--- src/rtl/div_pkg.sv ---
// Shared definitions for the two-port divider arbiter: FSM state
// encoding, requester count and the divide-by-zero / overflow constants.
package div_pkg;

    localparam int NREQ = 2;

    // Widest operand the bypass constants below can serve.
    localparam int MAXW = 128;

    typedef enum logic [3:0] {
        S_IDLE  = 4'b0001,
        S_ISSUE = 4'b0010,
        S_WAIT  = 4'b0100,
        S_RESP  = 4'b1000
    } state_t;

    // Quotient returned for a zero divisor.
    localparam logic [MAXW-1:0] QUOT_DIV0 = '1;

    // Signed-minimum pattern for a w-bit operand: 1 followed by w-1 zeros.
    function automatic logic [MAXW-1:0] smin_pat(input int w);
        logic [MAXW-1:0] v;
        v = '0;
        v[w-1] = 1'b1;
        return v;
    endfunction

endpackage

--- src/rtl/rr_arb2.sv ---
// Two-way round-robin grant. The port granted last loses the next tie.
// Ports: i_req (requests), i_en (grant is consumed this cycle),
//        o_gnt (one-hot grant), o_gnt_id (granted port index).
module rr_arb2
    import div_pkg::*;
(
    input  logic            clk,
    input  logic            rst_n,
    input  logic [NREQ-1:0] i_req,
    input  logic            i_en,
    output logic [NREQ-1:0] o_gnt,
    output logic            o_gnt_id
);

    // Port that wins when both request.
    logic r_prio;
    logic w_id;

    always_comb begin
        w_id = 1'b0;
        if (i_req == 2'b11) begin
            w_id = r_prio;
        end else begin
            w_id = i_req[1];
        end
    end

    assign o_gnt    = (|i_req) ? (w_id ? 2'b10 : 2'b01) : 2'b00;
    assign o_gnt_id = w_id;

    always_ff @(posedge clk) begin
        if (!rst_n) begin
            r_prio <= 1'b0;
        end else if (i_en && |i_req) begin
            r_prio <= ~w_id;
        end
    end

endmodule

--- src/rtl/div_arb.sv ---
// Arbiter sharing one external divider between two requesters, with
// divide-by-zero and signed-overflow bypass and per-port flush.
// Ports: req_* (request side, two ports), flush (per-port kill),
//        resp_* (shared response, one-hot valid), div_* (divider side).
module div_arb
    import div_pkg::*;
#(
    parameter int W = 64
) (
    input  logic            clk,
    input  logic            rst_n,
    input  logic [NREQ-1:0] req_valid,
    output logic [NREQ-1:0] req_ready,
    input  logic [NREQ-1:0] req_sign,
    input  logic [W-1:0]    req_x0,
    input  logic [W-1:0]    req_y0,
    input  logic [W-1:0]    req_x1,
    input  logic [W-1:0]    req_y1,
    input  logic [NREQ-1:0] flush,
    output logic [NREQ-1:0] resp_valid,
    input  logic [NREQ-1:0] resp_ready,
    output logic [W-1:0]    resp_quot,
    output logic [W-1:0]    resp_rem,
    output logic            div_valid,
    output logic            div_sign,
    output logic [W-1:0]    div_x,
    output logic [W-1:0]    div_y,
    input  logic [W-1:0]    div_result,
    input  logic [W-1:0]    div_rem,
    input  logic            div_finish
);

    localparam logic [W-1:0] ALL1 = QUOT_DIV0[W-1:0];
    localparam logic [W-1:0] SMIN = W'(smin_pat(W));

    state_t r_state;
    state_t w_next;

    logic         r_owner;
    logic         r_sign;
    logic [W-1:0] r_x;
    logic [W-1:0] r_y;
    logic [W-1:0] r_quot;
    logic [W-1:0] r_rem;
    logic         r_discard;

    logic [NREQ-1:0] w_req;
    logic [NREQ-1:0] w_gnt;
    logic            w_gid;
    logic            w_idle;
    logic            w_accept;
    logic            w_sel_sign;
    logic [W-1:0]    w_sel_x;
    logic [W-1:0]    w_sel_y;
    logic            w_div0;
    logic            w_ovf;
    logic            w_own_flush;
    logic            w_own_ready;
    logic            w_drop;
    logic [NREQ-1:0] w_own_oh;

    // A port under flush is never considered for a grant.
    assign w_req    = req_valid & ~flush;
    assign w_idle   = (r_state == S_IDLE);
    assign w_accept = w_idle && (|w_req);

    rr_arb2 u_rr (
        .clk      (clk),
        .rst_n    (rst_n),
        .i_req    (w_req),
        .i_en     (w_idle),
        .o_gnt    (w_gnt),
        .o_gnt_id (w_gid)
    );

    assign w_sel_sign = req_sign[w_gid];
    assign w_sel_x    = w_gid ? req_x1 : req_x0;
    assign w_sel_y    = w_gid ? req_y1 : req_y0;

    assign w_div0 = (w_sel_y == '0);
    assign w_ovf  = w_sel_sign && (w_sel_x == SMIN) && (w_sel_y == ALL1);

    assign w_own_flush = flush[r_owner];
    assign w_own_ready = resp_ready[r_owner];
    assign w_own_oh    = r_owner ? 2'b10 : 2'b01;

    // Result is thrown away if the owner was flushed at any point
    // after the divider was committed to.
    assign w_drop = r_discard || w_own_flush;

    always_comb begin
        w_next     = r_state;
        req_ready  = '0;
        div_valid  = 1'b0;
        resp_valid = '0;
        unique case (r_state)
            S_IDLE: begin
                req_ready = w_gnt;
                if (w_accept) begin
                    w_next = (w_div0 || w_ovf) ? S_RESP : S_ISSUE;
                end
            end
            S_ISSUE: begin
                div_valid = 1'b1;
                w_next    = S_WAIT;
            end
            S_WAIT: begin
                if (div_finish) begin
                    w_next = w_drop ? S_IDLE : S_RESP;
                end
            end
            S_RESP: begin
                resp_valid = w_own_oh;
                if (w_own_flush || w_own_ready) begin
                    w_next = S_IDLE;
                end
            end
            default: w_next = S_IDLE;
        endcase
        // Outputs read as idle for the whole reset cycle.
        if (!rst_n) begin
            req_ready  = '0;
            div_valid  = 1'b0;
            resp_valid = '0;
        end
    end

    always_ff @(posedge clk) begin
        if (!rst_n) begin
            r_state   <= S_IDLE;
            r_owner   <= 1'b0;
            r_sign    <= 1'b0;
            r_x       <= '0;
            r_y       <= '0;
            r_quot    <= '0;
            r_rem     <= '0;
            r_discard <= 1'b0;
        end else begin
            r_state <= w_next;
            if (w_accept) begin
                r_owner   <= w_gid;
                r_sign    <= w_sel_sign;
                r_x       <= w_sel_x;
                r_y       <= w_sel_y;
                r_discard <= 1'b0;
                if (w_div0) begin
                    r_quot <= ALL1;
                    r_rem  <= w_sel_x;
                end else if (w_ovf) begin
                    r_quot <= w_sel_x;
                    r_rem  <= '0;
                end
            end
            if ((r_state == S_ISSUE || r_state == S_WAIT) && w_own_flush) begin
                r_discard <= 1'b1;
            end
            if (r_state == S_WAIT && div_finish) begin
                r_discard <= 1'b0;
                if (!w_drop) begin
                    r_quot <= div_result;
                    r_rem  <= div_rem;
                end
            end
        end
    end

    assign resp_quot = r_quot;
    assign resp_rem  = r_rem;
    assign div_sign  = r_sign;
    assign div_x     = r_x;
    assign div_y     = r_y;

endmodule

--- config.mk ---
export PLATFORM = asap7
export DESIGN_NAME = div_arb
export DESIGN_NICKNAME = d
export VERILOG_FILES = /design/src/rtl/div_pkg.sv /design/src/rtl/rr_arb2.sv /design/src/rtl/div_arb.sv
export SDC_FILE = /design/constraint.sdc
export NUM_CORES = 1
export LEC_CHECK = 0
export ABC_AREA = 1
export BUFFER_PORTS_ARGS = -buffer_cell BUFx4_ASAP7_75t_R
export CAP_MARGIN = 5
export CORE_ASPECT_RATIO = 2
export CORE_MARGIN = 0.5
export CORE_UTILIZATION = 55
export CORNER = BC
export CTS_BUF_LIST = BUFx4_ASAP7_75t_R BUFx8_ASAP7_75t_R
export DETAILED_ROUTE_END_ITERATION = 10
export GPL_ROUTABILITY_DRIVEN = 0
export PLACE_DENSITY = 0.87
export REMOVE_ABC_BUFFERS = 1
export SKIP_CTS_REPAIR_TIMING = 1
export SLEW_MARGIN = 5
export SYNTH_ARGS = -nofsm -noshare
export SYNTH_HDL_FRONTEND = slang
export SYNTH_HIERARCHICAL = 1
export SYNTH_MINIMUM_KEEP_SIZE = 0
export SYNTH_SLANG_ARGS = --single-unit
--- constraint.sdc ---
# times in ps, capacitances in fF
create_clock -name clk -period 590 [get_ports clk]
set_input_delay 0 -clock clk [delete_from_list [all_inputs] [get_ports clk]]
set_output_delay 0 -clock clk [all_outputs]
set_load 0.5 [all_outputs]
==> metrics.cfg, run 1 <==
[outcome]
outcome=complete, but fails checks
violations=negative hold slack, max-slew violations

[placed_design]
dpl_worst_slack_ps=95.2
dp_hpwl_um=5320
numPortBuffers=656

[clocking]
cts.sinks=264
cts_tree=done
clk_root_buffer_cell=BUFx8
cts.clk_slew.worst_paths_ps=13
insertion_delay_ps=65
htreeDepth=1
clockBufferDepth=3
cts_buffers=27

[grt]
grt_pass1_vias=18900
grt_max_degree=101
grt_util_all_layers_pct=16.6
grt_pass1_wl_um=10100
grt_overflow=0

[die]
die_area_um2=477
fp.dieW_um=15.7
start_util_pct=55.6
fp.coreArea_um2=427
rows=108
die_h_um=30.4
io_pins=657

[power]
power_density_nw_per_um2=5710
irDropWorstVdd_v=0.00283
leakagePower_nw=235

[setup_path]
crit_cells=18
cp.required_ps=646
crit_type=flop to flop
ff2ff_path_depth=18
cp_cell_sequence=NAND2x2 -> AND2x6 -> BUFx24 -> NAND2x1 -> INVx1 -> NOR2x1 -> NOR2x1 -> NAND2x1 -> NOR2x1 -> NAND2x1 -> NOR2x1 -> NAND3x1 -> OAI21x1 -> NAND2x2 -> BUFx3 -> NAND2x1 -> AOI21x1 -> BUFx2
crit_path_max_fanout=86
slowest_stage=NAND2x2
critical_path.endpoint_type=flop
critical_path.max_stage_delay_ps=63
start_kind=flop
crit_family=simple AND/OR/NAND/NOR gates
cp.arrival_ps=617
cp_num_buf_inv=4

[timing]
clock_skew_ps=5.05
whs_ps=-27.1
tightest_slew_ps=384
relSlewSlack_pct=-20.1
max_freq_ghz=1.78
setup_viol=0
final_max_slew_viol_count=34
rsz0062_at_grt=no
min_period_ps=561
hold_viol=125
period_share_pct=95.1
setup_slack_ps=28.6

[synthesis]
ys.flop_type=DFFHQNx1
ys_types=28
syn_area_um2=237
synth_simple_gate_area_share_pct=22.0
synthXorXnorAreaFrac_pct=0
synth_top_cell_area_share_pct=32.4
synth_area_leaders=DFFHQNx1 (32%), AOI21x1 (14%), NAND2x1 (13%)
ys_seq_area_share_pct=32.4
syn_avg_cell_area_um2=0.114
yosys-top-cells-count=INVx1 (387), NAND2x1 (352), AOI21x1 (277), DFFHQNx1 (264), OAI21x1 (208)
yosysMostFrequentCell=INVx1
synth_compound_area_share_pct=33.7
postSynth.asyncResetShare_pct=0
yosys.area.top_type=DFFHQNx1
yosysWarnings=33
synth_comb_area_leader=compound AO/OA/AOI/OAI gates
syn_inst=2090
synth_fa_ha_area_share_pct=0
synth_seq_cells=264

[min_path]
whs_path_depth=5
hp-class=input pin to flop

[route]
drt_first_pass_iters=5
wl_um=8220
ant_nets=0
drc=0
route.vias.total=23600
viasPerCell=6.81
wl_per_cell_um=2.37
drtIter0Drc=259

[layout]
nets=3634
n_antenna_cell=0
syn_to_final_growth_pct=48.3
fillers=1568
drive_gt1_share_pct=48.7

[flow_run]
drv_cap=0

## final timing paths
kind	slack, ps	start	endpoint
worst max register to register	29	u_rr/r_prio$_SDFFE_PN0P_	resp_rem[39]$_SDFF_PN0_
worst min register to register	37	div_y[60]$_SDFFE_PN0P_	div_y[60]$_SDFFE_PN0P_
worst max-delay path	29	u_rr/r_prio$_SDFFE_PN0P_	resp_rem[39]$_SDFF_PN0_
worst min-delay path	-27	req_x1[18]	div_x[18]$_SDFFE_PN0P_
## registers in the layout, indices dropped and copies added, names as in the netlist
signal,flops
div_x,64
div_y,64
resp_quot,64
resp_rem,64
r_state,4
div_sign,1
r_discard,1
r_owner,1
u_rr/r_prio,1
## metrics by stage
stage               TNS, ps  std cells  instance area, um^2  util (%)  total power [mW]
floorplan           -167009       1948                  226         -              1.21
global placement          0       2845                  303      70.9              1.40
detailed placement        0       2846                  303      71.0              1.41
CTS                       0       2891                  310      72.6              1.91
global route              0       3471                  352      82.5              2.04
finish                    0       3471                  352      82.5              2.01
## report_power, final
| group | internal, mW | switching [mW] |
|---|---|---|
| Clock | 0.282 | 0.248 |
| Sequential | 0.764 | 0.0217 |
| Combinational | 0.367 | 0.326 |
## area by class of cell
type,instances,area (um^2),area share [%]
clock buffers,40,6.49,1.84
flip-flops and latches,264,77.0,21.9
clock inverters,5,0.321,0.0911
well taps,216,6.30,1.79
inverters,389,17.1,4.87
repair buffers,1262,113,32.0
multi-input cells,1295,132,37.6
## layout by cell type, fill, tap and decap left out, types with 34 or more instances in the layout
cell type and instances:
DFFHQNx1 264, NOR2x1 109, INVx1 384, OR2x2 34, AOI21x1 277, AO21x1 39
AND2x2 47, OAI21x1 208, OA21x2 185, BUFx4 662, BUFx2 580, NAND2x1 350
## per-layer routing
metal,vias up,track usage (%),wire (um)
M1,8815,-,-
M6,2,0,0
M2,12300,32.8,2330
M7,-,0,0
M5,2,4.20,325
M4,334,7.43,1210
M3,2154,36.0,4350
## kinds of logic after synthesis
family	Yosys count
and+or+nand+nor	579
buffers and inverters	531
AOI/OAI and AO/OA	716
DFF	264
## worst min-delay path: stages
cell	delay (ps)
BUFx4	15
NAND2x1	7
OAI21x1	7
NAND2x1	11
AOI21x1	7
Note: power is estimated with default switching activity, not from simulation.
==> inputs of run 2 (changes only) <==
ABC_AREA = unset   (was 1)
==> run 2 against run 1 <==
The run still ends with negative hold slack, max-slew violations unresolved; sequential cell count unchanged; global-route usage up 2.7 points; synthesized cell count down 6.2%; clock skew down 0.56 ps; worst hold slack better by 1.7 ps; area after synthesis down 1.4%; sequential share of layout area up 0.52 points; register-to-register slack better by 9.8 ps; final cell count down 5.7%; critical endpoint is now resp_quot[25]$_SDFF_PN0_; largest cell class unchanged; largest power group unchanged.
==> metrics.cfg, run 2 <==
[synthesis]
postSynth.asyncResetShare_pct=0
yosysMostFrequentCell=INVx1
syn_avg_cell_area_um2=0.119
synth_area_leaders=DFFHQNx1 (33%), AO21x1 (11%), OA21x2 (9.1%)
yosysWarnings=33
synth_top_cell_area_share_pct=32.9
yosys-top-cells-count=INVx1 (309), AO21x1 (307), DFFHQNx1 (264), OA21x2 (209), AND2x2 (200)
ys_types=31
yosys.area.top_type=DFFHQNx1
synth_seq_cells=264
syn_inst=1961
ys_seq_area_share_pct=32.9
ys.flop_type=DFFHQNx1
syn_area_um2=234

[timing]
whs_ps=-25.3
rsz0062_at_grt=no
fin_setup_tns_ps=0
clock_skew_ps=4.49
period_share_pct=93.5
setup_viol=0
relSlewSlack_pct=-18.1
hold_viol=154
tightest_slew_ps=378
final_max_slew_viol_count=89
max_freq_ghz=1.81
min_period_ps=552

[die]
die_area_um2=471
start_util_pct=55.8
fp.dieW_um=15.6
io_pins=657
fp.coreArea_um2=420
rows=107
die_h_um=30.2

[clocking]
clockBufferDepth=3
insertion_delay_ps=66
htreeDepth=1
cts_tree=done
cts.sinks=264
clk_root_buffer_cell=BUFx8
cts_buffers=28
cts.clk_slew.worst_paths_ps=14

[layout]
drive_gt1_share_pct=63.5
multiInputGateArea_um2=130
fillers=1536
final_common_cell=BUFx4
syn_to_final_growth_pct=46.9
final_cell_area_um2=344
n_antenna_cell=0
register_area_um2=77.0
nets=3442
instances_no_fill=3273
mostFrequentLayoutCells=BUFx4 (662), BUFx2 (549), INVx1 (308)

[route]
wl_um=9480
route.vias.total=26000
ant_nets=0
wl_per_cell_um=2.90
drt_first_pass_iters=4
viasPerCell=7.94
drtIter0Drc=573
drc=0

[power]
irDropWorstVdd_v=0.00353
power_density_nw_per_um2=6180
leakagePower_nw=230

[grt]
grt_overflow=0
grt_util_all_layers_pct=19.3
grt_pass1_vias=20100
grt_max_degree=137
grt_pass1_wl_um=11400

[outcome]
outcome=complete, but fails checks
violations=negative hold slack, max-slew violations

[placed_design]
dp_hpwl_um=5980
numPortBuffers=656
dp_cells=2681
postPlaceCellArea_um2=297

[setup_path]
cp.required_ps=648
slowest_stage=OR2x2
ff2ff_path_depth=10
r2r_slack_ps=38
cp_cell_sequence=AOI21x1 -> BUFx6f -> BUFx3 -> OR5x1 -> AO22x1 -> OR4x1 -> NOR3x2 -> OR2x2 -> OA21x2 -> BUFx2
critical_path.endpoint_type=flop
crit_type=flop to flop
critical_path.max_stage_delay_ps=80
r2r-start=u_rr/r_prio$_SDFFE_PN0P_
r2r-end=resp_quot[25]$_SDFF_PN0_
start_kind=flop
cp_num_buf_inv=3
crit_family=simple AND/OR/NAND/NOR gates
crit_path_max_fanout=72
cp.arrival_ps=609

[min_path]
min_to=div_x[35]$_SDFFE_PN0P_
hp-class=input pin to flop
hold_start=req_x0[35]
whs_path_depth=3

[flow_run]
drv_cap=0

-- run 2: cell types whose count changed after synthesis, sizes merged, moves of 40 or more --
cell / delta
AND2: +152
AO21: +268
AO22: +73
AOI21: -261
INV: -79
NAND2: -324
NOR2: -104
OA211: +121
OA31: +63
OAI21: -203
OR4: +40
OR5: +55
-- run 2: stage by stage --
stage | setup WS, ps | total power, mW | hold slack, ps | util [%]
6_report | 38.5 | 2.13 | -25.3 | 82.0
4_1_cts | 116 | 2.01 | -48.2 | 72.4
3_5_place_dp | 110 | 1.50 | 23.0 | 70.8
5_1_grt | 62.8 | 2.15 | -27.5 | 82.0
3_3_place_gp | 113 | 1.50 | 22.4 | 70.8
2_1_floorplan | -476 | 1.24 | -1.25 | -
-- run 2: layout make-up --
| cell class | count | share of cell area, % |
|---|---|---|
| clock buffer | 40 | 1.91 |
| inverter | 310 | 3.96 |
| tap | 214 | 1.81 |
| timing repair buffer | 1230 | 32.0 |
| clock inverter | 2 | 0.0381 |
| sequential | 264 | 22.4 |
| multi-input combinational | 1213 | 37.9 |
-- run 2: worst min-delay path, cell delays in order --
cell     delay, ps
BUFx4           16
AO21x1          15
OA211x2         22
-- run 2: report_power, final --
group / switching [mW] / internal, mW / leakage (nW)
Combinational: 0.332 / 0.448 / 181
Sequential: 0.0252 / 0.786 / 43.1
Clock: 0.252 / 0.284 / 5.71
-- run 2: layer usage --
layer  global-route usage, %  up-vias  wire length [um]
M1                         -     9025                 -
M7                         0        -                 4
M3                      40.6     3197              4690
M4                      8.45      527              1740
M2                      38.9    13200              2520
M6                         0        4                 5
M5                      6.12       12               523
-- run 2: cells by family (layout without fill, tap and decap cells) --
logic type,after synthesis,in the layout,synth area share [%]
AO/OA/AOI/OAI,815,815,39.5
buffers and inverters,484,1582,11.5
flip-flops,264,264,32.9
AND/OR/NAND/NOR,398,398,16.1
-- run 2: how the worst max path moves through the flow --
stage	start	endpoint	slack [ps]	depth (start not counted)
2_1_floorplan	u_rr/r_prio$_SDFFE_PN0P_	resp_quot[0]$_SDFF_PN0_	-476	8
3_3_place_gp	flush[1]	resp_quot[17]$_SDFF_PN0_	113	13
3_5_place_dp	flush[1]	resp_quot[17]$_SDFF_PN0_	110	13
4_1_cts	u_rr/r_prio$_SDFFE_PN0P_	resp_quot[26]$_SDFF_PN0_	116	9
5_1_grt	u_rr/r_prio$_SDFFE_PN0P_	resp_quot[25]$_SDFF_PN0_	63	10
6_report	u_rr/r_prio$_SDFFE_PN0P_	resp_quot[25]$_SDFF_PN0_	38	10
==> inputs of run 3 (changes only) <==
CELL_PAD_IN_SITES_DETAIL_PLACEMENT = 1   (was unset)
CELL_PAD_IN_SITES_GLOBAL_PLACEMENT = 1   (was unset)
CORE_UTILIZATION = 43   (was 55)
PLACE_DENSITY = unset   (was 0.87)
PLACE_DENSITY_LB_ADDON = 0.1   (was unset)
==> run 3 against run 2 <==
The flow finishes with violations (negative hold slack); sequential share of layout area is 0.11 points lower; clock skew is 0.96 ps higher; combinational power is 3% lower; largest cell class unchanged; sequential power hardly changed; worst setup slack better by 24 ps.
==> metrics.cfg, run 3 (synthesis results as in run 2) <==
[timing]
hold_viol=175
period_share_pct=89.4
whs_ps=-27.8
final_max_slew_viol_count=0
fin_setup_tns_ps=0
tightest_slew_ps=290
clock_skew_ps=5.45
min_period_ps=527
setup_viol=0
rsz0062_at_grt=no
relSlewSlack_pct=9.40
max_freq_ghz=1.90
setup_slack_ps=62.5

[placed_design]
dpl_worst_slack_ps=124
postPlaceCellArea_um2=298
numPortBuffers=656
dp_hpwl_um=5800

[power]
switchingPower_mw=0.611
irDropWorstVdd_v=0.00400
clkPwrFrac_pct=26.6
power_density_nw_per_um2=6180
p_comb_share_pct=35.5
p_total_mw=2.14
p_sw_share_pct=28.6
leakagePower_nw=231
sequentialPowerShare_pct=37.9
internal_power_mw=1.53

[setup_path]
cp.required_ps=651
critical_path.endpoint_type=flop
crit_top_cell=OR5x1
critical_path.max_stage_delay_ps=69
slowest_stage=OR5x1
crit_path_max_fanout=112
crit_type=flop to flop
cp.arrival_ps=588
start_kind=flop
cp_cell_sequence=AOI21x1 -> BUFx6f -> OR5x1 -> OAI21x1 -> NAND2x1 -> OR5x1 -> OR4x1 -> OA22x2 -> BUFx3 -> AO22x2 -> BUFx2

[layout]
drive_gt1_share_pct=63.7
final_common_cell=BUFx4
final_cell_area_um2=346
n_antenna_cell=0
nets=3449
mostFrequentLayoutCells=BUFx4 (664), BUFx2 (555), INVx1 (308)
syn_to_final_growth_pct=47.7

[route]
drc=0
dr_wl_m3_um=4420
ant_nets=0
m4_length_um=1590
wl_um=9530
wl_m2_um=3250
wl_per_cell_um=2.87
drt_first_pass_iters=4
viasPerCell=7.46
route.vias.total=24800
drtIter0Drc=494

[clocking]
clk_root_buffer_cell=BUFx8
cts_buffers=29
cts.sinks=264
cts.clk_slew.worst_paths_ps=14
cts_tree=done
insertion_delay_ps=68
htreeDepth=1
clockBufferDepth=3

[min_path]
hp-class=input pin to flop

[grt]
grt_util_all_layers_pct=15.5
grt_max_degree=140
grt_pass1_wl_um=11600
grt_pass1_vias=19800
grt_overflow=0

[die]
fp.coreArea_um2=541
die_h_um=34.0
die_area_um2=595
rows=122
fp.dieW_um=17.5
start_util_pct=43.3
io_pins=657

[flow_run]
drv_cap=0

[outcome]
outcome=complete, but fails checks
violations=negative hold slack

==> run 3: cell types whose count changed in the layout (fill, tap and decap cells not counted) <==
cell     change
INVx2        +7
BUFx2        +6
BUFx3        +4
BUFx6f       -3
BUFx4        +2
BUFx16f      -1
BUFx8        +1
INVx3        +1
==> run 3: routing by layer <==
| layer | global-route usage [%] | up-vias | part of all wire [%] |
|---|---|---|---|
| M2 | 37.9 | 13300 | 34 |
| M4 | 8.95 | 280 | 17 |
| M3 | 26.7 | 2122 | 46 |
| M1 | - | 9049 | - |
| M6 | 0 | 0 | 0.042 |
| M5 | 3.30 | 6 | 2.7 |
| M7 | 0 | - | 0 |
==> run 3: power by group through the flow <==
stage / clock network (mW) / logic [mW] / registers [mW]
6_report: 0.568 / 0.760 / 0.810
5_1_grt: 0.590 / 0.784 / 0.812
4_1_cts: 0.568 / 0.676 / 0.809
3_5_place_dp: 0 / 0.673 / 0.831
3_3_place_gp: 0 / 0.670 / 0.830
2_1_floorplan: 0 / 0.408 / 0.828
==> run 3: worst max-delay path, delay by kind of cell, from the launching register on <==
kind / cells / cell delay [ps]
flops: 1 / 49
compound gates: 4 / 131
buf+inv: 3 / 91
simple gates: 4 / 152
==> run 3: final cells by class <==
class | instances | area, um^2
clock inverters | 10 | 0.612
repair buffers | 1236 | 110
fillers | 4425 | 195
multi-input cells | 1213 | 130
inverters | 310 | 13.6
clock buffers | 43 | 6.94
well taps | 244 | 7.12
flip-flops and latches | 264 | 77.0
==> run 3: per-stage QoR <==
step           util [%]  instances
3_3_place_gp       55.1       2712
2_1_floorplan         -       1787
5_1_grt            63.9       3320
3_5_place_dp       55.1       2712
6_report           63.9       3320
4_1_cts            56.5       2765
==> run 3: worst paths after layout <==
| path | end | slack (ps) | startpoint | depth (start not counted) |
|---|---|---|---|---|
| worst max-delay path | resp_rem[28]$_SDFF_PN0_ | 63 | u_rr/r_prio$_SDFFE_PN0P_ | 11 |
| worst min-delay path | div_y[38]$_SDFFE_PN0P_ | -28 | req_y0[38] | 3 |
| worst max register to register | resp_rem[28]$_SDFF_PN0_ | 63 | u_rr/r_prio$_SDFFE_PN0P_ | 11 |
| worst min register to register | div_y[46]$_SDFFE_PN0P_ | 41 | div_y[46]$_SDFFE_PN0P_ | 1 |
